==> config.mk <==
export PLATFORM = asap7
export DESIGN_NAME = sdram_init_refresh
export DESIGN_NICKNAME = d
export VERILOG_FILES = /design/src/rtl/sdram_init_refresh.sv
export SDC_FILE = /design/constraint.sdc
export NUM_CORES = 1
export LEC_CHECK = 0
export BUFFER_PORTS_ARGS = -buffer_cell BUFx2_ASAP7_75t_R
export CAP_MARGIN = 20
export CORE_MARGIN = 0.5
export CORE_UTILIZATION = 47
export CORNER = WC
export CTS_BUF_LIST = BUFx16f_ASAP7_75t_R
export CTS_CLUSTER_SIZE = 30
export DETAILED_ROUTE_END_ITERATION = 16
export PLACE_DENSITY = 0.68
export SKIP_LAST_GASP = 1
export SLEW_MARGIN = 20
export SYNTH_ARGS = -nofsm -noshare
export SYNTH_HDL_FRONTEND = slang
export SYNTH_SLANG_ARGS = --single-unit
==> constraint.sdc <==
# times in ps, capacitances in fF
create_clock -name CLK -period 1300 [get_ports CLK]
set_input_delay 195 -clock CLK [delete_from_list [all_inputs] [get_ports CLK]]
set_output_delay 195 -clock CLK [all_outputs]
set_load 2 [all_outputs]
==> src/rtl/sdram_init_refresh.sv <==
`default_nettype none
// ============================================================================
// Module   : sdram_init_refresh
// Desc     : SDRAM power-up sequencer (wait, PRECHARGE ALL, N x AUTO REFRESH,
//            LOAD MODE) followed by an owed-refresh scheduler for the
//            controller. Macro REFRESH_STATS_EN builds the REF_COUNT counter.
// Revision : 1.0 - initial release
// ============================================================================
module sdram_init_refresh #(
  parameter int         INIT_WAIT_CYCLES = 10000,
  parameter int         T_RP             = 2,
  parameter int         T_RFC            = 7,
  parameter int         T_MRD            = 2,
  parameter int         INIT_REFRESHES   = 8,
  parameter int         REFI_CYCLES      = 390,
  parameter int         MAX_OWED         = 8,
  parameter int         CAS_LATENCY      = 2,
  parameter logic [2:0] BURST_CODE       = 3'b010
) (
  input  logic        CLK,
  input  logic        RESET,
  input  logic        REF_ACK,
  output logic        INIT_DONE,
  output logic        RAS,
  output logic        CAS,
  output logic        WE,
  output logic [12:0] MA,
  output logic [1:0]  BA,
  output logic        REF_REQ,
  output logic        REF_URGENT,
  output logic [3:0]  OWED,
  output logic        OVERRUN,
  output logic [15:0] REF_COUNT
);

  typedef enum logic [2:0] {
    S_WAIT     = 3'd0,
    S_PRE      = 3'd1,
    S_PRE_WAIT = 3'd2,
    S_REF      = 3'd3,
    S_REF_WAIT = 3'd4,
    S_MRS      = 3'd5,
    S_MRS_WAIT = 3'd6,
    S_RUN      = 3'd7
  } state_t;

  localparam logic [2:0]  CMD_NOP = 3'b111;
  localparam logic [2:0]  CMD_PRE = 3'b010;
  localparam logic [2:0]  CMD_REF = 3'b001;
  localparam logic [2:0]  CMD_MRS = 3'b000;

  localparam logic [15:0] C_INIT_WAIT = 16'(INIT_WAIT_CYCLES);
  localparam logic [15:0] C_T_RP_M1   = 16'(T_RP - 1);
  localparam logic [15:0] C_T_RFC_M1  = 16'(T_RFC - 1);
  localparam logic [15:0] C_T_MRD_M1  = 16'(T_MRD - 1);
  localparam logic [7:0]  C_REFS_M1   = 8'(INIT_REFRESHES - 1);
  localparam logic [15:0] C_REFI_M1   = 16'(REFI_CYCLES - 1);
  localparam logic [3:0]  C_MAX       = 4'(MAX_OWED);
  localparam logic [3:0]  C_MAX_M1    = 4'(MAX_OWED - 1);
  localparam logic [2:0]  C_CL        = 3'(CAS_LATENCY);
  localparam logic [12:0] C_MODE_WORD = {3'b000, 1'b0, 2'b00, C_CL, 1'b0, BURST_CODE};

  state_t      state_q, state_d;
  logic [15:0] cnt_q, cnt_d;
  logic [7:0]  ref_cnt_q, ref_cnt_d;
  logic [2:0]  cmd_q, cmd_d;
  logic [12:0] ma_q, ma_d;
  logic [1:0]  ba_q, ba_d;
  logic        done_q, done_d;
  logic [15:0] timer_q, timer_d;
  logic [3:0]  owed_q, owed_d;
  logic        overrun_q, overrun_d;
  logic        run, tick, ack;

  assign run  = (state_q == S_RUN);
  assign tick = run && (timer_q == 16'd0);
  assign ack  = run && REF_ACK;

  always_comb begin
    state_d   = state_q;
    cnt_d     = cnt_q;
    ref_cnt_d = ref_cnt_q;
    case (state_q)
      // The cycle that sees reset release is the first wait cycle, hence the full count.
      S_WAIT: begin
        if (cnt_q == C_INIT_WAIT) begin
          state_d = S_PRE;
          cnt_d   = 16'd0;
        end else begin
          cnt_d = cnt_q + 16'd1;
        end
      end
      S_PRE: state_d = S_PRE_WAIT;
      S_PRE_WAIT: begin
        if (cnt_q == C_T_RP_M1) begin
          state_d = S_REF;
          cnt_d   = 16'd0;
        end else begin
          cnt_d = cnt_q + 16'd1;
        end
      end
      S_REF: state_d = S_REF_WAIT;
      S_REF_WAIT: begin
        if (cnt_q == C_T_RFC_M1) begin
          cnt_d = 16'd0;
          if (ref_cnt_q == C_REFS_M1) begin
            state_d   = S_MRS;
            ref_cnt_d = 8'd0;
          end else begin
            state_d   = S_REF;
            ref_cnt_d = ref_cnt_q + 8'd1;
          end
        end else begin
          cnt_d = cnt_q + 16'd1;
        end
      end
      S_MRS: state_d = S_MRS_WAIT;
      S_MRS_WAIT: begin
        if (cnt_q == C_T_MRD_M1) begin
          state_d = S_RUN;
          cnt_d   = 16'd0;
        end else begin
          cnt_d = cnt_q + 16'd1;
        end
      end
      default: state_d = S_RUN;
    endcase
  end

  // Pin values are decoded from the next state so they register alongside it.
  always_comb begin
    cmd_d  = CMD_NOP;
    ma_d   = 13'd0;
    ba_d   = 2'd0;
    done_d = 1'b0;
    case (state_d)
      S_PRE: begin
        cmd_d     = CMD_PRE;
        ma_d[10]  = 1'b1;
      end
      S_REF: cmd_d = CMD_REF;
      S_MRS: begin
        cmd_d = CMD_MRS;
        ma_d  = C_MODE_WORD;
      end
      S_RUN:   done_d = 1'b1;
      default: done_d = 1'b0;
    endcase
  end

  always_comb begin
    timer_d   = timer_q;
    owed_d    = owed_q;
    overrun_d = overrun_q;
    if (run) begin
      timer_d = tick ? C_REFI_M1 : timer_q - 16'd1;
    end else if (state_d == S_RUN) begin
      timer_d = C_REFI_M1;
    end
    // A tick and an ack in the same cycle cancel out.
    if (tick && !ack) begin
      if (owed_q >= C_MAX) begin
        overrun_d = 1'b1;
      end else begin
        owed_d = owed_q + 4'd1;
      end
    end else if (ack && !tick && owed_q != 4'd0) begin
      owed_d = owed_q - 4'd1;
    end
  end

  always_ff @(posedge CLK or posedge RESET) begin
    if (RESET) begin
      state_q   <= S_WAIT;
      cnt_q     <= 16'd0;
      ref_cnt_q <= 8'd0;
      cmd_q     <= CMD_NOP;
      ma_q      <= 13'd0;
      ba_q      <= 2'd0;
      done_q    <= 1'b0;
      timer_q   <= 16'd0;
      owed_q    <= 4'd0;
      overrun_q <= 1'b0;
    end else begin
      state_q   <= state_d;
      cnt_q     <= cnt_d;
      ref_cnt_q <= ref_cnt_d;
      cmd_q     <= cmd_d;
      ma_q      <= ma_d;
      ba_q      <= ba_d;
      done_q    <= done_d;
      timer_q   <= timer_d;
      owed_q    <= owed_d;
      overrun_q <= overrun_d;
    end
  end

  assign {RAS, CAS, WE} = cmd_q;
  assign MA             = ma_q;
  assign BA             = ba_q;
  assign INIT_DONE      = done_q;
  assign OWED           = owed_q;
  assign OVERRUN        = overrun_q;
  assign REF_REQ        = (owed_q != 4'd0);
  assign REF_URGENT     = (owed_q >= C_MAX_M1);

`ifdef REFRESH_STATS_EN
  logic [15:0] ref_count_q, ref_count_d;

  always_comb begin
    ref_count_d = ref_count_q;
    if (ack && (owed_q != 4'd0 || tick) && ref_count_q != 16'hFFFF) begin
      ref_count_d = ref_count_q + 16'd1;
    end
  end

  always_ff @(posedge CLK or posedge RESET) begin
    if (RESET) begin
      ref_count_q <= 16'd0;
    end else begin
      ref_count_q <= ref_count_d;
    end
  end

  assign REF_COUNT = ref_count_q;
`else
  assign REF_COUNT = 16'h0000;
`endif

endmodule
`default_nettype wire

==> results of run 1 <==
-- worst max-delay path, delay by kind of cell, from the launching register on --
| family | cells | cell delay (ps) |
|---|---|---|
| XOR/XNOR | 1 | 52 |
| flip-flops | 1 | 137 |
| AND/OR/NAND/NOR | 3 | 262 |
| buffers and inverters | 1 | 62 |
-- cell usage after synthesis --
cell type / number
DFFASRHQNx1: 54
BUFx2: 36
AND3x1: 28
INVx1: 23
AND4x1: 17
NOR2x1: 17
AND2x2: 16
OR3x1: 15
OA21x2: 14
AOI21x1: 13
XNOR2x2: 12
NAND2x1: 11
AO21x1: 9
OAI21x1: 9
XOR2x2: 9
OR4x1: 6
OR5x1: 6
AND5x1: 5
BUFx3: 5
OR2x2: 5
AO31x2: 3
NOR3x1: 3
AO221x1: 2
NAND3x1: 2
OA211x2: 2
AOI22x1: 1
INVx2: 1
OA22x2: 1
TIEHIx1: 1
TIELOx1: 1
-- cell type report --
class,instances,area (um^2)
tie,82,3.59
fill,531,44.1
tap,72,2.10
clock buffer,5,1.60
inverter,24,1.08
clock inverter,3,0.204
timing repair buffer,17,1.25
sequential,54,20.5
multi-input combinational,206,22.1
-- power breakdown --
part | internal [mW] | switching (mW)
combinational | 0.000516 | 0.00292
sequential | 0.0233 | 0.000197
clock | 0.0214 | 0.0141
total | 0.0452 | 0.0172
-- kinds of logic (layout without fill, tap and decap cells) --
kind of cell | count (synthesis) | after routing | share of synthesized area [%]
and+or+nand+nor | 131 | 131 | 26.7
buffers and inverters | 65 | 49 | 8.81
AOI/OAI and AO/OA | 54 | 54 | 13.4
DFF | 54 | 54 | 43.7
xor gates and xnor gates | 21 | 21 | 7.19
other | 2 | 82 | 0.187
-- how the worst max path moves through the flow --
stage                     from        end  slack [ps]
finish              state_q[0]  cnt_q[15]         753
detailed placement  state_q[0]  cnt_q[15]         755
floorplan                RESET   cmd_q[0]         768
global route        state_q[0]  cnt_q[15]         732
global placement    state_q[0]  cnt_q[15]         764
CTS                 state_q[0]  cnt_q[15]         753
-- sequential cells by signal, summed over array words and instances, names as in the netlist --
signal and cells:
cnt_q 16, cmd_q 3, OWED 4, ref_cnt_q 8, timer_q 16, OVERRUN 1
state_q 3, INIT_DONE 1, MA 2
-- routing by layer --
| metal | track usage [%] | up-vias | wire length, um |
|---|---|---|---|
| M1 | - | 1149 | - |
| M2 | 18.1 | 1691 | 295 |
| M3 | 15.1 | 133 | 363 |
| M4 | 1.95 | 38 | 41 |
| M5 | 1.95 | 0 | 24 |
| M6 | 0 | 0 | 0 |
| M7 | 0 | - | 0 |
==> flow_summary_export.csv, run 1 <==
group,metric,value,unit
worst_hold_path,holdCritStartpoint,"timer_q[15]",
grt,overflow,0,
setup_path,crit_type,"register to register",
drt,route.vias.total,3011,
outcome,outcome,"finished, final reports clean",
power_and_ir_drop,p_per_area,1200,mW/mm^2
setup_path,path_max_fanout,11,
floorplanning,std_cell_rows,36,
setup_path,worstRegToRegCells,5,
yosys,synth_top_area_share,43.7,%
sta,worst_pin_slew,167,ps
sta,max-slew-margin-rel,47.9,%
floorplanning,die_x,11.0,um
sta,finalSetupTns,0,ps
power_and_ir_drop,peakVddDrop,0.594,mV
place,post_dp_cell_area,50.6,um^2
sta,layout_setup_ws,753,ps
grt,grt_pass1_vias,2740,
setup_path,cp-end-kind,"register",
job,cap_violations,0,
yosys,synth-seq-cells,54,
place,pre_cts_ws,755,ps
sta,final_hold_viol_count,0,
cells_and_area,final_cell_mix,"54 x DFFASRHQNx1, 54 x TIEHIx1, 28 x AND3x1, 28 x TIELOx1, 22 x INVx1",
drt,ant_nets,0,
worst_hold_path,min_path_cells,1,
sta,max_clock_freq,1830,MHz
cells_and_area,drive_gt1_share,22.8,%
cts,holdBufCountCts,0,
grt,grt_max_degree,35,
worst_hold_path,hold_class,"register to register",
setup_path,critPathMaxStageDelay,137,ps
drt,routedWlPerCell,1.56,um
setup_path,critical_path_required,1325,ps
power_and_ir_drop,p_total,63.0,uW
cells_and_area,n_antenna_cell,0,
place,hpwl,541,um
grt,grt_pass1_wl,1230,um
setup_path,r2r_setup_slack,753,ps
yosys,syn_avg_cell_area,0.143,um^2
yosys,ys_seq_area_share,43.7,%
cts,htreeDepth,2,
setup_path,slowest_stage,"DFFASRHQNx1",
yosys,synth_top_area_cell,"DFFASRHQNx1",
setup_path,path_cells,"INVx1 -> OR5x1 -> OR5x1 -> OR3x1 -> XOR2x2",
floorplanning,ios,45,
cells_and_area,instances_no_fill,463,
cts,path_clk_slew,19,ps
cts,post-cts-setup-buffer-count,0,
sta,finalClockSkew,4.34,ps
sta,fin_hold_ws,88.8,ps
floorplanning,die_h,11.0,um
cts,post_cts_resized,0,
place,port_buffers,16,
setup_path,crit_path_frequent_cell,"OR5x1",
drt,wirelength,724,um
yosys,netlist_instances,327,
worst_hold_path,min_to,"timer_q[15]",
sta,drv_slew,0,
yosys,ys_top_cells_by_area,"DFFASRHQNx1 44%, BUFx2 5.6%, AND3x1 5.2%",
cells_and_area,area.growth.synth_to_final,12.0,%
yosys,yosysWarnings,1,
cts,clock_sinks,54,
drt,drc_errors,0,
drt,dr.pass1.iters,4,
grt,grt_use_total,7.56,%
cells_and_area,fin_nets,393,
drt,via_per_inst,6.50,
yosys,synth_cell_type_count,30,
floorplanning,placeableCoreArea,96.6,um^2
setup_path,arrival,572,ps
power_and_ir_drop,leakagePower,603,nW
place,place_congestion,0.511,
floorplanning,die-area,121,um^2
setup_path,reg2reg_to,"cnt_q[15]",
cells_and_area,fin_util,54.3,%
sta,min_period_over_period,42.1,%
cells_and_area,fin_area,52.4,um^2
drt,initialDrtViolationCount,46,
cts,cts_tree,"built",
place,dp_cells,455,
sta,rsz0062_at_grt,"no",
yosys,syn_area,46.8,um^2
floorplanning,initial_core_util,48.5,%
setup_path,timing.rr.start,"state_q[0]",
cts,cts-buffers-inserted,5,
setup_path,start_kind,"register",
sta,period_needed,547,ps
sta,finalSetupViolCount,0,
cts,clockBufferDepth,2,
cts,insertion_delay,57,ps
cts,root_buffer,"BUFx16f",
No activity file was read; power rests on OpenSTA's default activity.
==> run 2, diff against run 1 <==
--- a/config.mk
+++ b/config.mk
@@ -13,7 +13,7 @@
 export CTS_BUF_LIST = BUFx16f_ASAP7_75t_R
 export CTS_CLUSTER_SIZE = 30
 export DETAILED_ROUTE_END_ITERATION = 16
-export PLACE_DENSITY = 0.68
+export PLACE_DENSITY = 0.71
 export SKIP_LAST_GASP = 1
 export SLEW_MARGIN = 20
 export SYNTH_ARGS = -nofsm -noshare
==> constraint.sdc (replaced) <==
# times in ps, capacitances in fF
create_clock -name CLK -period 450 [get_ports CLK]
set_input_delay 67.5 -clock CLK [delete_from_list [all_inputs] [get_ports CLK]]
set_output_delay 67.5 -clock CLK [all_outputs]
set_load 2 [all_outputs]
==> run 2 against run 1 <==
Compared with the run above: count of clock-buffer cells in the layout did not move; critical path type unchanged; final cell count increased by 9.9%; largest power group unchanged; register-to-register slack got worse by 740 ps; fmax rose by 25%; die area unchanged; via count rose by 7.1%.
==> flow_summary_export.csv, run 2 (same netlist as run 1, synthesis figures left out) <==
group,metric,value,unit
cells_and_area,drive_gt1_share,31.4,%
cells_and_area,n_antenna_cell,0,
grt,grt_pass1_vias,2961,
grt,overflow,0,
cells_and_area,mostFrequentLayoutCell,"BUFx2",
setup_path,path_max_fanout,6,
drt,wl_m3,395,um
cts,cts-buffers-inserted,5,
place,hpwl,586,um
floorplanning,std_cell_rows,36,
cells_and_area,area.growth.synth_to_final,20.5,%
sta,min_period_over_period,97.5,%
setup_path,worstRegToRegCells,7,
cts,insertion_delay,58,ps
sta,final_hold_viol_count,0,
drt,ant_nets,0,
cells_and_area,fin_util,58.4,%
setup_path,reg2reg_to,"timer_q[12]",
drt,via_per_inst,6.34,
cells_and_area,instances_no_fill,509,
drt,drc_errors,0,
job,cap_violations,0,
floorplanning,ios,45,
cts,path_clk_slew,20,ps
cts,cts_tree,"built",
cts,clock_sinks,54,
drt,dr.pass1.iters,3,
grt,grt_max_degree,28,
power_and_ir_drop,switching_share,27.4,%
drt,initialDrtViolationCount,43,
place,post_dp_cell_area,54.3,um^2
cells_and_area,fin_area,56.4,um^2
cts,root_buffer,"BUFx16f",
sta,period_needed,439,ps
sta,worst_pin_slew,196,ps
drt,wirelength,757,um
setup_path,cp-end-kind,"register",
setup_path,timing.rr.start,"cnt_q[3]",
power_and_ir_drop,p_per_area,3210,mW/mm^2
power_and_ir_drop,clkPwrFrac,56.6,%
cells_and_area,top_regs,"cnt_q x16, timer_q x16, ref_cnt_q x8",
drt,route.m4.wl,36,um
sta,max_clock_freq,2280,MHz
sta,layout_setup_ws,11.3,ps
setup_path,r2r_setup_slack,11,ps
floorplanning,placeableCoreArea,96.6,um^2
cells_and_area,fillers,532,
floorplanning,die_h,11.0,um
worst_hold_path,hold_class,"input port to async pin",
drt,top_layer,"M5",
sta,max-slew-margin-rel,38.7,%
cts,clockBufferDepth,2,
grt,grt_use_total,7.92,%
cells_and_area,fin_nets,439,
setup_path,critical_path_required,474,ps
floorplanning,die-area,121,um^2
sta,finalSetupTns,0,ps
floorplanning,die_x,11.0,um
place,dp_cells,499,
power_and_ir_drop,power_frac_comb,5.9,%
drt,route.vias.total,3225,
sta,finalSetupViolCount,0,
floorplanning,initial_core_util,48.5,%
power_and_ir_drop,switchingPower,49.6,uW
power_and_ir_drop,leakagePower,697,nW
power_and_ir_drop,p_total,181,uW
sta,drv_slew,0,
cells_and_area,final_cell_mix,"58 x BUFx2, 54 x DFFASRHQNx1, 54 x TIEHIx1",
drt,routedWlPerCell,1.49,um
grt,grt_pass1_wl,1280,um
power_and_ir_drop,p_int,131,uW
place,place_congestion,0.525,
power_and_ir_drop,peakVddDrop,2.18,mV
place,pre_cts_ws,10.0,ps
outcome,outcome,"finished, final reports clean",
place,port_buffers,16,
power_and_ir_drop,p_seq_share,37.5,%
setup_path,arrival,463,ps
cts,htreeDepth,2,
sta,finalClockSkew,5.57,ps
drt,wirelength_m2,301,um
cts,holdBufCountCts,0,
sta,fin_hold_ws,57.2,ps
setup_path,crit_type,"register to register",
setup_path,start_kind,"register",
run 2: changes by cell type in the layout (fill, tap and decap cells not counted), sizes merged:
cell / change
BUF: +46
run 2: repair_timing:
action | 4_1_cts | 5_1_grt
endpoints found under the setup margin | 0 | 10
setup buffers | 0 | 2
gates resized for setup | 0 | 1
run 2: worst max-delay path, stage by stage (launching register included):
cell         delay [ps]
DFFASRHQNx1         110
AND4x2               68
AND4x1               60
AOI21x1              28
INVx2                28
BUFx2                39
AND3x1               40
OA21x2               32
run 2: worst max-delay path by stage:
stage	to	slack, ps	from
after floorplan	cnt_q[15]	-30	cnt_q[1]
after global placement	ref_cnt_q[7]	13	cnt_q[12]
after detailed placement	ref_cnt_q[7]	10	cnt_q[3]
after CTS	timer_q[14]	6	cnt_q[3]
after global routing	timer_q[14]	-0.09	cnt_q[15]
final	timer_q[12]	11	cnt_q[3]
run 2: layout make-up:
type                       instances  area [um^2]  area share, %
tie                               82         3.59           6.36
multi-input combinational        206         22.5           39.9
sequential                        54         20.5           36.3
clock inverter                     3        0.204          0.362
inverter                          24         1.08           1.91
clock buffer                       5         1.60           2.84
tap                               72         2.10           3.72
timing repair buffer              63         4.87           8.63
run 2: per-layer routing:
metal / GRT usage [%] / vias up
M1: - / 1241
M2: 18.4 / 1817
M3: 16.4 / 128
M4: 1.92 / 39
M5: 1.99 / 0
M6: 0 / 0
M7: 0 / -
run 2: power groups by stage:
stage | clock, mW | combinational [mW] | sequential (mW)
floorplan | 0 | 0.0122 | 0.0691
global placement | 0 | 0.0104 | 0.0693
detailed placement | 0 | 0.0105 | 0.0694
CTS | 0.104 | 0.0105 | 0.0681
global route | 0.107 | 0.0116 | 0.0680
finish | 0.102 | 0.0106 | 0.0680
==> run 3, diff against run 2 <==
--- a/config.mk
+++ b/config.mk
@@ -8,12 +8,12 @@
 export BUFFER_PORTS_ARGS = -buffer_cell BUFx2_ASAP7_75t_R
 export CAP_MARGIN = 20
 export CORE_MARGIN = 0.5
-export CORE_UTILIZATION = 47
+export CORE_UTILIZATION = 53
 export CORNER = WC
 export CTS_BUF_LIST = BUFx16f_ASAP7_75t_R
 export CTS_CLUSTER_SIZE = 30
 export DETAILED_ROUTE_END_ITERATION = 16
-export PLACE_DENSITY = 0.71
+export PLACE_DENSITY = 0.78
 export SKIP_LAST_GASP = 1
 export SLEW_MARGIN = 20
 export SYNTH_ARGS = -nofsm -noshare
==> run 3 against run 2 <==
Compared with the run above: via count up 3.1%; hold slack worse by 11 ps; largest cell class unchanged; critical endpoint is now timer_q[9]; sequential cell count unchanged; first-iteration DRC count down 7.0%; largest power group unchanged; count of clock-buffer cells in the layout unchanged; final area down 0.10%.
==> flow_summary_export.csv, run 3 (same netlist as run 1, synthesis figures left out) <==
group,metric,value,unit
outcome,outcome,"finished, final reports clean",
cells_and_area,area.growth.synth_to_final,20.4,%
cts,htreeDepth,2,
sta,max_clock_freq,2290,MHz
sta,max-slew-margin-rel,55.5,%
setup_path,crit_end,"timer_q[9]",
place,dp_cells,495,
cts,cts_tree,"built",
sta,rsz0062_at_grt,"no",
setup_path,worstRegToRegCells,7,
sta,finalSetupTns,0,ps
drt,route.vias.total,3326,
drt,routedWlPerCell,1.58,um
drt,drc_errors,0,
power_and_ir_drop,leakagePower,697,nW
drt,dr.pass1.iters,4,
cells_and_area,instances_no_fill,504,
cts,path_clk_slew,18,ps
power_and_ir_drop,p_total,179,uW
floorplanning,initial_core_util,54.6,%
power_and_ir_drop,p_seq_share,37.9,%
floorplanning,die-area,108,um^2
place,place_congestion,0.545,
setup_path,start_kind,"register",
power_and_ir_drop,power_frac_comb,6.0,%
floorplanning,die_h,10.4,um
setup_path,path_max_fanout,24,
cells_and_area,n_antenna_cell,0,
drt,wirelength,796,um
setup_path,arrival,463,ps
cells_and_area,mostFrequentLayoutCell,"BUFx2",
grt,grt_pass1_wl,1330,um
setup_path,cp-end-kind,"register",
grt,overflow,0,
setup_path,startpoint,"cnt_q[3]",
cells_and_area,top_regs,"cnt_q x16, timer_q x16, ref_cnt_q x8",
cts,insertion_delay,58,ps
place,port_buffers,16,
cts,clock_sinks,54,
setup_path,crit_type,"register to register",
grt,grt_use_total,9.31,%
floorplanning,placeableCoreArea,85.8,um^2
floorplanning,die_x,10.4,um
setup_path,timing.rr.start,"cnt_q[3]",
power_and_ir_drop,clkPwrFrac,56.1,%
grt,grt_max_degree,25,
setup_path,r2r_setup_slack,13,ps
power_and_ir_drop,p_int,130,uW
power_and_ir_drop,switchingPower,48.4,uW
sta,worst_pin_slew,142,ps
power_and_ir_drop,p_per_area,3180,mW/mm^2
power_and_ir_drop,peakVddDrop,2.13,mV
sta,finalClockSkew,4.84,ps
setup_path,reg2reg_to,"timer_q[9]",
sta,final_hold_viol_count,0,
place,hpwl,617,um
cts,cts-buffers-inserted,5,
drt,ant_nets,0,
worst_hold_path,hold_class,"input port to async pin",
floorplanning,ios,45,
power_and_ir_drop,switching_share,27.0,%
drt,via_per_inst,6.60,
cts,clockBufferDepth,2,
cells_and_area,final_cell_mix,"58 x BUFx2, 54 x DFFASRHQNx1, 54 x TIEHIx1",
sta,min_period_over_period,97.2,%
sta,drv_slew,0,
floorplanning,std_cell_rows,34,
cts,root_buffer,"BUFx16f",
sta,finalSetupViolCount,0,
job,cap_violations,0,
cells_and_area,drive_gt1_share,31.7,%
setup_path,critical_path_required,476,ps
cells_and_area,fin_nets,438,
sta,period_needed,437,ps
grt,grt_pass1_vias,3045,
drt,initialDrtViolationCount,40,
[run 3: power by group through the flow]
stage,Clock [mW],Sequential (mW),Combinational (mW)
floorplan,0,0.0691,0.0122
global placement,0,0.0693,0.0104
detailed placement,0,0.0694,0.0104
CTS,0.102,0.0681,0.0104
global route,0.105,0.0680,0.0115
finish,0.101,0.0680,0.0107
[run 3: per-stage QoR]
step           util, %  setup slack (ps)  area (um^2)  hold WS, ps
6_report          65.7              12.7         56.4         46.4
5_1_grt           65.7             0.113         56.4         50.2
4_1_cts           65.1              1.65         55.8         46.2
3_5_place_dp      63.1              5.79         54.1         90.2
3_3_place_gp      63.1              12.2         54.1         86.4
2_1_floorplan        -             -29.7         50.6         82.3
[run 3: critical path, stage by stage, from the launching register on]
cell and delay (ps):
DFFASRHQNx1 107, AND4x2 66, AND4x1 59, AOI21x1 34, INVx2 24, BUFx12f 36
AND3x1 42, OA21x2 32
[run 3: what timing repair did]
item	CTS	global route
gates resized for setup	0	5
endpoints found under the setup margin	0	12
setup buffers	0	1
hold buffers	0	0
[run 3: how the worst min path moves through the flow]
stage                startpoint          end  slack, ps
finish                    RESET   timer_q[0]         46
global route              RESET   timer_q[0]         50
CTS                       RESET   timer_q[0]         46
detailed placement  timer_q[15]  timer_q[15]         90
global placement    timer_q[15]  timer_q[15]         86
floorplan           timer_q[15]  timer_q[15]         82
[run 3: cell type report]
cell class                      count  area (um^2)
Fill cell                         467         29.4
Multi-Input combinational cell    206         22.7
Tap cell                           68         1.98
Tie cell                           82         3.59
Clock buffer                        5         1.60
Clock inverter                      3        0.160
Sequential cell                    54         20.5
Timing Repair Buffer               62         4.81
Inverter                           24         1.08
[run 3: routing by layer]
layer,wire length (um),vias up,global-route usage (%)
M7,0,-,0
M6,0,0,0
M5,34,0,3.15
M4,61,44,2.41
M3,424,193,20.1
M2,277,1851,19.8
M1,-,1238,-
